$ cat src/rtl/qos_fsm_pkg.sv
// QoS control FSM shared definitions: state encodings and state width.
// Latency: n/a (types and helpers only).
// Backpressure: n/a.
package qos_fsm_pkg;

    localparam int STATE_W = 3;

    typedef enum logic [STATE_W-1:0] {
        ST_RESET  = 3'd0,
        ST_INIT   = 3'd1,
        ST_IDLE   = 3'd2,
        ST_ACTIVE = 3'd3,
        ST_ERROR  = 3'd4
    } state_e;

    // True in the two operational states where traffic-related inputs are honoured.
    function automatic logic is_run(input state_e s);
        return (s == ST_IDLE) || (s == ST_ACTIVE);
    endfunction

endpackage

$ cat src/rtl/qos_pause_mask.sv
// Per-channel pause status register: set by pause, cleared by cont, pause wins on conflict.
// Latency: one cycle from sampled pause/cont/clr to mask.
// Backpressure: none; holds value whenever upd and clr are both low.
module qos_pause_mask #(
    parameter int NUM_CH = 4
) (
    input  logic              clk,
    input  logic              rst,
    input  logic              upd,
    input  logic              clr,
    input  logic [NUM_CH-1:0] pause,
    input  logic [NUM_CH-1:0] cont,
    output logic [NUM_CH-1:0] mask
);

    // Per-channel set/clear; clr has priority over updates, no update means freeze.
    always_ff @(posedge clk or posedge rst) begin
        if (rst) begin
            mask <= '0;
        end else if (clr) begin
            mask <= '0;
        end else if (upd) begin
            mask <= (mask & ~cont) | pause;
        end
    end

endmodule

$ cat src/rtl/qos_fsm_n.sv
// QoS channel control FSM (RESET/INIT/IDLE/ACTIVE/ERROR) with thresholds, pause mask and sticky errors.
// Latency: every output registered, one cycle after the causing input; reset clears asynchronously.
// Backpressure: none; optional stall watchdog (QOS_FSM_WDOG_EN) forces ERROR after WDOG_LIMIT stalled cycles.
module qos_fsm_n
    import qos_fsm_pkg::*;
#(
    parameter int NUM_CH     = 4,
    parameter int TH_W       = 4,
    parameter int WDOG_LIMIT = 8
) (
    input  logic               CLK,
    input  logic               reset,
    input  logic               set_init,
    input  logic [TH_W-1:0]    th_hi_in,
    input  logic [TH_W-1:0]    th_lo_in,
    input  logic [NUM_CH-1:0]  empty,
    input  logic [NUM_CH-1:0]  full,
    input  logic [NUM_CH-1:0]  Pause,
    input  logic [NUM_CH-1:0]  Continue,
    output logic [STATE_W-1:0] state,
    output logic               idle_out,
`ifdef QOS_FSM_WDOG_EN
    output logic               wdog_err,
`endif
    output logic [NUM_CH-1:0]  error_out,
    output logic [NUM_CH-1:0]  pause_mask,
    output logic [TH_W-1:0]    th_hi,
    output logic [TH_W-1:0]    th_lo
);

    state_e state_q;
    state_e state_d;
    logic   full_err;
    logic   wdog_hit;

    // A full channel seen while operational is what makes error_out pick up new bits.
    assign full_err = is_run(state_q) && (|full);

`ifdef QOS_FSM_WDOG_EN
    localparam int CNT_W = (WDOG_LIMIT > 1) ? $clog2(WDOG_LIMIT) : 1;

    logic [CNT_W-1:0] wdog_cnt;
    logic             stall;

    // Stalled: active, at least one channel has data, and every such channel is paused.
    assign stall    = (state_q == ST_ACTIVE) && (|(~empty)) && ((~empty & ~pause_mask) == '0);
    assign wdog_hit = stall && (wdog_cnt == CNT_W'(WDOG_LIMIT - 1));

    // Consecutive-stall counter; any unstalled cycle or leaving ACTIVE restarts it.
    always_ff @(posedge CLK or posedge reset) begin
        if (reset) begin
            wdog_cnt <= '0;
        end else if (stall && (state_d == ST_ACTIVE)) begin
            wdog_cnt <= wdog_cnt + CNT_W'(1);
        end else begin
            wdog_cnt <= '0;
        end
    end

    // Sticky watchdog flag, cleared only by reset.
    always_ff @(posedge CLK or posedge reset) begin
        if (reset) begin
            wdog_err <= 1'b0;
        end else if (wdog_hit) begin
            wdog_err <= 1'b1;
        end
    end
`else
    logic unused_wdog_limit;

    assign wdog_hit          = 1'b0;
    assign unused_wdog_limit = ^WDOG_LIMIT;
`endif

    // Next-state selection; full beats watchdog beats set_init beats the empty vector.
    always_comb begin
        state_d = state_q;
        case (state_q)
            ST_RESET: state_d = ST_INIT;
            ST_INIT: begin
                if (!set_init) begin
                    state_d = ST_IDLE;
                end
            end
            ST_IDLE, ST_ACTIVE: begin
                if (|full) begin
                    state_d = ST_ERROR;
                end else if (wdog_hit) begin
                    state_d = ST_ERROR;
                end else if (set_init) begin
                    state_d = ST_INIT;
                end else if (!(&empty)) begin
                    state_d = ST_ACTIVE;
                end else begin
                    state_d = ST_IDLE;
                end
            end
            ST_ERROR: state_d = ST_ERROR;
            default:  state_d = ST_RESET;
        endcase
    end

    // State register plus registered idle indication aligned with it.
    always_ff @(posedge CLK or posedge reset) begin
        if (reset) begin
            state_q  <= ST_RESET;
            idle_out <= 1'b0;
        end else begin
            state_q  <= state_d;
            idle_out <= (state_d == ST_IDLE);
        end
    end

    // Thresholds track the inputs only while INIT is being requested.
    always_ff @(posedge CLK or posedge reset) begin
        if (reset) begin
            th_hi <= '0;
            th_lo <= '0;
        end else if ((state_q == ST_INIT) && set_init) begin
            th_hi <= th_hi_in;
            th_lo <= th_lo_in;
        end
    end

    // Error flags accumulate the full vector on entry to ERROR and stick until reset.
    always_ff @(posedge CLK or posedge reset) begin
        if (reset) begin
            error_out <= '0;
        end else if (full_err) begin
            error_out <= error_out | full;
        end
    end

    assign state = state_q;

    // Mask updates only when operational; RESET/INIT clear it and ERROR freezes it.
    qos_pause_mask #(
        .NUM_CH (NUM_CH)
    ) u_pause_mask (
        .clk   (CLK),
        .rst   (reset),
        .upd   (is_run(state_q)),
        .clr   ((state_q == ST_RESET) || (state_q == ST_INIT)),
        .pause (Pause),
        .cont  (Continue),
        .mask  (pause_mask)
    );

endmodule
$ cat config.mk
export PLATFORM = ihp-sg13g2
export DESIGN_NAME = qos_fsm_n
export DESIGN_NICKNAME = d
export VERILOG_FILES = /design/src/rtl/qos_fsm_pkg.sv /design/src/rtl/qos_pause_mask.sv /design/src/rtl/qos_fsm_n.sv
export SDC_FILE = /design/constraint.sdc
export NUM_CORES = 1
export LEC_CHECK = 0
export BUFFER_PORTS_ARGS = -buffer_cell sg13g2_buf_4
export CORE_AREA = 20 20 83 86
export DETAILED_ROUTE_END_ITERATION = 7
export DIE_AREA = 0 0 103 106
export GPL_ROUTABILITY_DRIVEN = 0
export GPL_TIMING_DRIVEN = 1
export PLACE_DENSITY = 0.79
export SLEW_MARGIN = 20
export SYNTH_ARGS = -nofsm -noshare
export SYNTH_HDL_FRONTEND = slang
export SYNTH_SLANG_ARGS = --single-unit
$ cat constraint.sdc
create_clock -name CLK -period 2.25 [get_ports CLK]
set_input_delay 0.1125 -clock CLK [delete_from_list [all_inputs] [get_ports CLK]]
set_output_delay 0.1125 -clock CLK [all_outputs]
set_load 0.1 [all_outputs]
==> results.yml, run 1 <==
floorplanning:
  core_area_um2: 3770
  std_cell_rows: 16
  die_area_um2: 10900
  floorplan.tapcells: 0
  initial_core_util_pct: 42.1
  die-height_um: 106
  floorplan.die.width_um: 103
  io_pins: 47
sta:
  hold-worst-slack_ps: 79.0
  finalCritPeriodShare_pct: 44.4
  achievable-frequency_mhz: 1000
  timing_worst_slew_pin_value_ps: 224
  tns_ps: 0
  fanout_violations: 0
  finalWorstPathRequiredPeriod_ps: 999
  hold_violations: 0
  setup_viol: 0
  slew_viol_final: 0
  max_slew_margin_pct: 91.1
  rsz0062_at_grt: "no"
  clock_skew_ps: 8.66
pwr:
  clock_power_share_pct: 7.0
  cellLeakagePower_nw: 113
  power.net_switching_mw: 0.687
  seqPwrFrac_pct: 43.4
  worst_ir_drop_vdd_mv: 2.88
  switching_share_pct: 42.0
  fraction_of_power_consumed_by_combinational_cells_pct: 49.5
  pint_mw: 0.949
  power_density_of_the_placed_cells_nw_per_um2: 724
clock_tree:
  ctsLongestPathBuffers: 2
  cts-hold-fix-buffers: 0
  clock_sinks: 20
  cts_max_level: 2
  clk_root_buffer_cell: "buf_2"
  cts_post_setup_buffers_inserted: 0
  tritoncts: "built"
  clkTransAtPathRegs_ps: 50
  postCtsResizedCells: 0
  cts_bufs_inserted: 5
  worst_skew_pair.late_latency_ps: 190
cells_and_area:
  antenna-diode-count: 0
  drive_gt1_share_pct: 44.4
  multiInputGateArea_um2: 533
  final_cell_area_um2: 2260
  areaGrowthSynthToFinish_pct: 42.2
  fillCellCount: 196
  commonest_cells_after_routing_fill_and_taps_aside: "46 x buf_4, 20 x dfrbpq_1, 9 x nand2_1"
  final_common_cell: "buf_4"
  final_core_util_pct: 59.9
  register_area_um2: 980
  layout.nets: 153
logic_synthesis:
  ys_seq_area_share_pct: 61.6
  synthDistinctLibCells: 18
  synth.net_count: 99
  ys_warn_count: 1
  netlist_instances: 72
  synth_area_per_cell_um2: 22.1
  ys_seq_elements: 20
  syn_area_um2: 1590
outcome:
  status: "finished clean"
critical_path:
  regToRegSetupSlack_ps: 1250
  timing.reg2reg.worst_path_depth: 4
  startpoint_type: "register"
  timing.critical_path.to_type: "register"
  cp_data_required_time_ps: 2320
  cp.arrival_ps: 1070
  worst-path-max-fanout: 8
  critPathKind: "reg2reg"
hold_path:
  timing.hold.worst_path_depth: 3
  min_path_type: "in2reg"
placement:
  place.port_buffers: 46
  place_hpwl_um: 2880
  postPlaceCellArea_um2: 2220
grt:
  grt_first_pass_wirelength_um: 5190
  grt_start_max_net_pins: 9
  global_route.overflow_total: 0
  grt_pass1_vias: 722
  globalRouteTotalUtil_pct: 4.58
  grt_antenna_before_repair: 0
detailed_routing:
  drt-total-wl_um: 3360
  ant_nets: 0
  detailroute.via_count: 644
  drc_errors: 0
  routed_wire_length_per_instance_um: 27.1
  vias_per_cell: 5.19
  firstDrtPassIters: 4
  detail_route.iter0.violations: 12
run:
  max_cap_viol_count: 0
kinds of logic (layout without fill, tap and decap cells):
| logic type | count (synthesis) | count (layout) | share of synthesized area, % |
|---|---|---|---|
| simple gates | 27 | 27 | 15.8 |
| flops | 20 | 20 | 61.6 |
| compound gates | 13 | 13 | 8.68 |
| mux | 8 | 8 | 9.13 |
| buf+inv | 4 | 56 | 4.79 |
metrics by stage:
step | setup WS [ps] | power (mW) | std cells
floorplan | 1100 | 1.34 | 72
global placement | 1290 | 1.53 | 119
detailed placement | 1260 | 1.54 | 119
CTS | 1240 | 1.66 | 124
global route | 1170 | 1.70 | 124
finish | 1250 | 1.64 | 124
power by group through the flow:
stage / Sequential, mW / Combinational [mW] / Clock (mW)
floorplan: 1.16 / 0.182 / 0
global placement: 0.718 / 0.815 / 0
detailed placement: 0.722 / 0.821 / 0
CTS: 0.714 / 0.821 / 0.122
global route: 0.725 / 0.844 / 0.134
finish: 0.711 / 0.810 / 0.115
critical path: stages, from the launching register on:
cell      delay, ps
dfrbpq_1        220
buf_1           140
nor2b_2          80
and2_1          230
mux2_1          200
state kept, by name (all words and copies together), names as in the netlist:
name               cells
state                  3
idle_out               1
u_pause_mask.mask      4
error_out              4
th_lo                  4
th_hi                  4
routing by layer:
metal / GRT usage, % / routed length, um
Metal2: 13.2 / 2080
Metal3: 6.19 / 1260
Metal4: 0 / 18
Metal5: 0 / 0
worst paths after layout:
check                                                    to                startpoint
max                                    th_hi[3]$_DFFE_PP0P_        state[1]$_DFF_PP0_
min                        u_pause_mask.mask[2]$_DFFE_PP0P_                  Pause[2]
max reg2reg                            th_hi[3]$_DFFE_PP0P_        state[1]$_DFF_PP0_
max in group asynchronous                state[1]$_DFF_PP0_                     reset
min reg2reg                        error_out[2]$_DFFE_PP0P_  error_out[2]$_DFFE_PP0P_
min in group asynchronous              th_hi[1]$_DFFE_PP0P_                     reset
final cells by class:
class	count	area share (%)
Sequential cell	20	43.3
Inverter	1	0.241
Timing Repair Buffer	50	30.8
Clock buffer	5	2.01
Multi-Input combinational cell	48	23.6
synthesized netlist by cell type:
master	count	area, um^2
a21o_1	4	50.8
a21oi_1	1	9.07
a221oi_1	1	14.5
and2_1	1	9.07
buf_8	3	70.8
dfrbpq_1	20	980
inv_1	1	5.44
mux2_1	8	145
nand2_1	9	65.3
nand2b_1	2	18.1
nand3_1	1	9.07
nand4_1	1	10.9
nor2_1	2	14.5
nor2b_1	6	54.4
nor2b_2	3	38.1
nor4_2	1	21.8
o21ai_1	7	63.5
or2_1	1	9.07
Note: power is estimated with default switching activity, not from simulation.
==> inputs of run 2 (changes only) <==
==> constraint.sdc (replaced) <==
create_clock -name CLK -period 1.03 [get_ports CLK]
set_input_delay 0.0515 -clock CLK [delete_from_list [all_inputs] [get_ports CLK]]
set_output_delay 0.0515 -clock CLK [all_outputs]
set_load 0.1 [all_outputs]
==> run 2 against run 1 <==
- sequential power increased by 120%
- critical path type unchanged
- cell count increased by 2.4%
- worst hold slack got worse by 56 ps
- largest cell class unchanged
- non-clock buffer count increased by 2
- clock skew decreased by 0.77 ps
- power increased by 120%
- critical path depth decreased by 1
- first-iteration DRC count increased by 67%
- highest routed layer unchanged
==> results.yml, run 2 (synthesis results as in run 1) <==
floorplanning:
  die_area_um2: 10900
  core_area_um2: 3770
  die-height_um: 106
  floorplan.die.width_um: 103
  floorplan.tapcells: 0
  std_cell_rows: 16
  initial_core_util_pct: 42.1
  io_pins: 47
critical_path:
  crit_path_end: "th_hi[0]$_DFFE_PP0P_"
  regToRegSetupSlack_ps: 130
  cp_data_required_time_ps: 1110
  cp.arrival_ps: 970
  rr_endpoint: "th_hi[0]$_DFFE_PP0P_"
  startpoint_type: "register"
  worst_r2r_startpoint: "state[0]$_DFF_PP0_"
  timing.critical_path.to_type: "register"
  path_cells: "nor2b_2, and2_1, mux2_1"
  crit_path_top_delay_cell: "and2_1"
  worst-path-max-fanout: 8
  timing.reg2reg.worst_path_depth: 3
  critPathKind: "reg2reg"
  crit_path_max_incr_delay_ps: 240
  crit_start: "state[0]$_DFF_PP0_"
cells_and_area:
  antenna-diode-count: 0
  drive_gt1_share_pct: 46.5
  multiInputGateArea_um2: 533
  layout.nets: 155
  final_common_cell: "buf_4"
  areaGrowthSynthToFinish_pct: 45.2
  commonest_cells_after_routing_fill_and_taps_aside: "46 x buf_4, 17 x dfrbpq_1, 9 x nand2_1"
  fillCellCount: 201
  final_core_util_pct: 61.2
  register_area_um2: 985
  final_cell_count_no_fill: 127
pwr:
  switching_share_pct: 42.0
  fraction_of_power_consumed_by_combinational_cells_pct: 49.6
  cellLeakagePower_nw: 110
  clock_power_share_pct: 7.3
  seqPwrFrac_pct: 43.1
  power_density_of_the_placed_cells_nw_per_um2: 1570
  pint_mw: 2.10
  power.net_switching_mw: 1.52
  worst_ir_drop_vdd_mv: 9.08
hold_path:
  min_path_type: "in2reg"
detailed_routing:
  ant_nets: 0
  drt-total-wl_um: 3580
  drc_errors: 0
  firstDrtPassIters: 4
  detail_route.iter0.violations: 20
  routed_wire_length_per_instance_um: 28.2
  vias_per_cell: 5.24
  detailroute.via_count: 666
placement:
  place.port_buffers: 46
  place_hpwl_um: 3020
  placedCellCount: 119
  pre_cts_ws_ps: 132
clock_tree:
  clk_root_buffer_cell: "buf_2"
  ctsLongestPathBuffers: 2
  clkTransAtPathRegs_ps: 60
  postCtsResizedCells: 0
  cts_max_level: 2
  cts_bufs_inserted: 5
  tritoncts: "built"
  clock_sinks: 20
  worst_skew_pair.late_latency_ps: 190
sta:
  tns_ps: 0
  finalWorstPathRequiredPeriod_ps: 897
  setup_viol: 0
  fanout_violations: 0
  hold_violations: 0
  achievable-frequency_mhz: 1120
  clock_skew_ps: 7.89
  hold-worst-slack_ps: 23.2
  timing_worst_slew_pin_value_ps: 218
  finalCritPeriodShare_pct: 87.1
  slew_viol_final: 0
  rsz0062_at_grt: "no"
  max_slew_margin_pct: 91.3
  timing.final.ws_setup_ps: 133
grt:
  grt_pass1_vias: 773
  grt_first_pass_wirelength_um: 5580
  grt_start_max_net_pins: 9
  globalRouteTotalUtil_pct: 4.94
  global_route.overflow_total: 0
  grt_antenna_before_repair: 0
outcome:
  status: "finished clean"
run:
  max_cap_viol_count: 0
-- run 2: power by group through the flow --
stage	combinational, mW	sequential [mW]	clock (mW)
finish	1.79	1.56	0.266
CTS	1.81	1.56	0.278
global route	1.86	1.58	0.311
global placement	1.79	1.57	0
floorplan	0.395	2.54	0
detailed placement	1.81	1.58	0
-- run 2: area by class of cell --
| cell class | instances | share of cell area, % |
|---|---|---|
| Sequential cell | 20 | 42.7 |
| Timing Repair Buffer | 52 | 31.7 |
| Multi-Input combinational cell | 48 | 23.1 |
| Clock buffer | 6 | 2.28 |
| Inverter | 1 | 0.236 |
-- run 2: repair_timing --
| action | in CTS | in global routing |
|---|---|---|
| setup buffers | 0 | 0 |
| hold endpoints to repair | 0 | 2 |
| hold buffers | 0 | 2 |
-- run 2: worst min-delay path by stage --
stage	start	to	slack [ps]	depth (start not counted)
global placement	Pause[2]	u_pause_mask.mask[2]$_DFFE_PP0P_	210	3
global route	Pause[1]	u_pause_mask.mask[1]$_DFFE_PP0P_	20	3
floorplan	Pause[1]	u_pause_mask.mask[1]$_DFFE_PP0P_	150	2
detailed placement	Pause[2]	u_pause_mask.mask[2]$_DFFE_PP0P_	220	3
finish	Pause[1]	u_pause_mask.mask[1]$_DFFE_PP0P_	20	3
CTS	Pause[2]	u_pause_mask.mask[2]$_DFFE_PP0P_	7	3
-- run 2: layer usage --
metal / GRT usage (%) / up-vias / part of all wire, % / routed length (um)
Metal1: - / 369 / - / -
Metal5: 0 / - / 0 / 0
Metal3: 7.14 / 4 / 39 / 1390
Metal4: 0 / 0 / 0.50 / 18
Metal2: 13.6 / 293 / 61 / 2180
-- run 2: worst max-delay path, delay by kind of cell (launching register included) --
kind,cells,cell delay [ps]
DFF,1,210
muxes,1,210
and+or+nand+nor,2,370
-- run 2: stage by stage --
stage | instance area, um^2 | power (mW)
finish | 2310 | 3.62
global route | 2310 | 3.75
detailed placement | 2220 | 3.39
CTS | 2280 | 3.65
floorplan | 1590 | 2.94
global placement | 2220 | 3.37
==> inputs of run 3 (changes only) <==
==> constraint.sdc (replaced) <==
create_clock -name CLK -period 1.1 [get_ports CLK]
set_input_delay 0.055 -clock CLK [delete_from_list [all_inputs] [get_ports CLK]]
set_output_delay 0.055 -clock CLK [all_outputs]
set_load 0.1 [all_outputs]
==> run 3 against run 2 <==
- power fell by 6.1%
- count of clock-buffer cells in the layout rose by 2
- maximum frequency fell by 2.0%
- largest power group unchanged
- highest routed layer unchanged
==> results.yml, run 3 (synthesis results as in run 1) <==
detailed_routing:
  detailroute.via_count: 672
  vias_per_cell: 5.25
  drt-total-wl_um: 3440
  ant_nets: 0
  firstDrtPassIters: 6
  detail_route.iter0.violations: 38
  routed_wire_length_per_instance_um: 26.9
  drc_errors: 0
outcome:
  status: "finished clean"
floorplanning:
  core_area_um2: 3770
  io_pins: 47
  std_cell_rows: 16
  die-height_um: 106
  initial_core_util_pct: 42.1
  floorplan.tapcells: 0
  die_area_um2: 10900
  floorplan.die.width_um: 103
grt:
  grt_pass1_vias: 746
  globalRouteTotalUtil_pct: 4.71
  global_route.peak_usage_layer: "Metal2"
  global_route.overflow_total: 0
  grt_antenna_before_repair: 0
  metal3_usage_pct: 6.58
  grt_first_pass_wirelength_um: 5360
  grt_start_max_net_pins: 9
  metal2_usage_pct: 13.3
  grt_use_metal4_pct: 0
critical_path:
  startpoint_type: "register"
  crit_path_max_incr_delay_ps: 260
  crit_cells: 3
  critical_path_buf_inv_count: 1
  worst-path-max-fanout: 8
  path_cells: "buf_1, nor2b_2, a21o_1"
  critPathKind: "reg2reg"
  timing.critical_path.to_type: "register"
  crit_path_top_delay_cell: "dfrbpq_1"
  timing.critical_path.max_delay_family: "flip-flops"
  cp.arrival_ps: 980
  cp_data_required_time_ps: 1170
  timing.reg2reg.worst_path_depth: 3
cells_and_area:
  layout.nets: 154
  multiInputGateArea_um2: 533
  drive_gt1_share_pct: 43.8
  areaGrowthSynthToFinish_pct: 44.7
  final_cell_count_no_fill: 128
  fillCellCount: 181
  antenna-diode-count: 0
  final_common_cell: "buf_4"
  register_area_um2: 982
  commonest_cells_after_routing_fill_and_taps_aside: "46 x buf_4, 19 x dfrbpq_1, 9 x nand2_1"
pwr:
  clock_power_share_pct: 8.1
  power_mw: 3.40
  power_density_of_the_placed_cells_nw_per_um2: 1480
  power.net_switching_mw: 1.42
  seqPwrFrac_pct: 42.9
  fraction_of_power_consumed_by_combinational_cells_pct: 49.0
  worst_ir_drop_vdd_mv: 14.9
  switching_share_pct: 41.8
  pint_mw: 1.98
  cellLeakagePower_nw: 113
clock_tree:
  cts_bufs_inserted: 5
  cts_max_level: 2
  cts_post_setup_buffers_inserted: 0
  clock_sinks: 20
  clkTransAtPathRegs_ps: 70
  tritoncts: "built"
  worst_skew_pair.late_latency_ps: 190
  ctsLongestPathBuffers: 2
  clk_root_buffer_cell: "buf_2"
sta:
  hold-worst-slack_ps: 10.9
  timing_worst_slew_pin_value_ps: 237
  finalWorstPathRequiredPeriod_ps: 915
  achievable-frequency_mhz: 1090
  hold_violations: 0
  rsz0062_at_grt: "no"
  max_slew_margin_pct: 90.5
  tns_ps: 0
  timing.final.ws_setup_ps: 185
  setup_viol: 0
  finalCritPeriodShare_pct: 83.2
  fanout_violations: 0
  clock_skew_ps: 10.1
  slew_viol_final: 0
placement:
  placedCellCount: 119
  place.port_buffers: 46
  pre_cts_ws_ps: 205
  place_hpwl_um: 2880
hold_path:
  timing.hold.worst_path_depth: 3
  min_path_type: "in2reg"
run:
  max_cap_viol_count: 0
[run 3: cell type report]
type | instances | share of cell area (%)
Sequential cell | 20 | 42.7
Timing Repair Buffer | 51 | 31.0
Multi-Input combinational cell | 48 | 23.2
Clock buffer | 8 | 2.92
Inverter | 1 | 0.237
[run 3: per-stage QoR]
step | area (um^2) | utilization (%)
after global routing | 2300 | 61.0
final | 2300 | 61.0
after detailed placement | 2220 | 58.8
after floorplan | 1590 | -
after global placement | 2220 | 58.8
after CTS | 2280 | 60.5
[run 3: worst reg2reg max path, stage by stage (launching register included)]
cell and delay, ps:
dfrbpq_1 260, buf_1 170, nor2b_2 220, a21o_1 150
[run 3: power groups by stage]
stage	Sequential (mW)	Clock, mW	Combinational [mW]
2_1_floorplan	2.38	0	0.372
3_3_place_gp	1.47	0	1.67
3_5_place_dp	1.48	0	1.68
4_1_cts	1.46	0.282	1.68
5_1_grt	1.48	0.312	1.73
6_report	1.46	0.276	1.66
[run 3: per-layer routing]
metal | share of wire [%] | wire (um)
Metal4 | 1.6 | 55
Metal5 | 0 | 0
Metal2 | 60 | 2050
Metal3 | 39 | 1330
[run 3: worst paths after layout]
check | startpoint | to | slack (ps)
hold / removal | Pause[3] | u_pause_mask.mask[3]$_DFFE_PP0P_ | 10
setup / recovery | state[1]$_DFF_PP0_ | error_out[3]$_DFFE_PP0P_ | 180
max in group asynchronous | reset | error_out[3]$_DFFE_PP0P_ | 620
hold reg to reg | error_out[0]$_DFFE_PP0P_ | error_out[0]$_DFFE_PP0P_ | 290
min in group asynchronous | reset | state[2]$_DFF_PP0_ | 160
setup reg to reg | state[1]$_DFF_PP0_ | error_out[3]$_DFFE_PP0P_ | 180
[run 3: what timing repair did]
action / 4_1_cts / 5_1_grt
hold buffers: 0 / 1
gates resized for setup: 0 / 0
hold endpoints to repair: 0 / 1
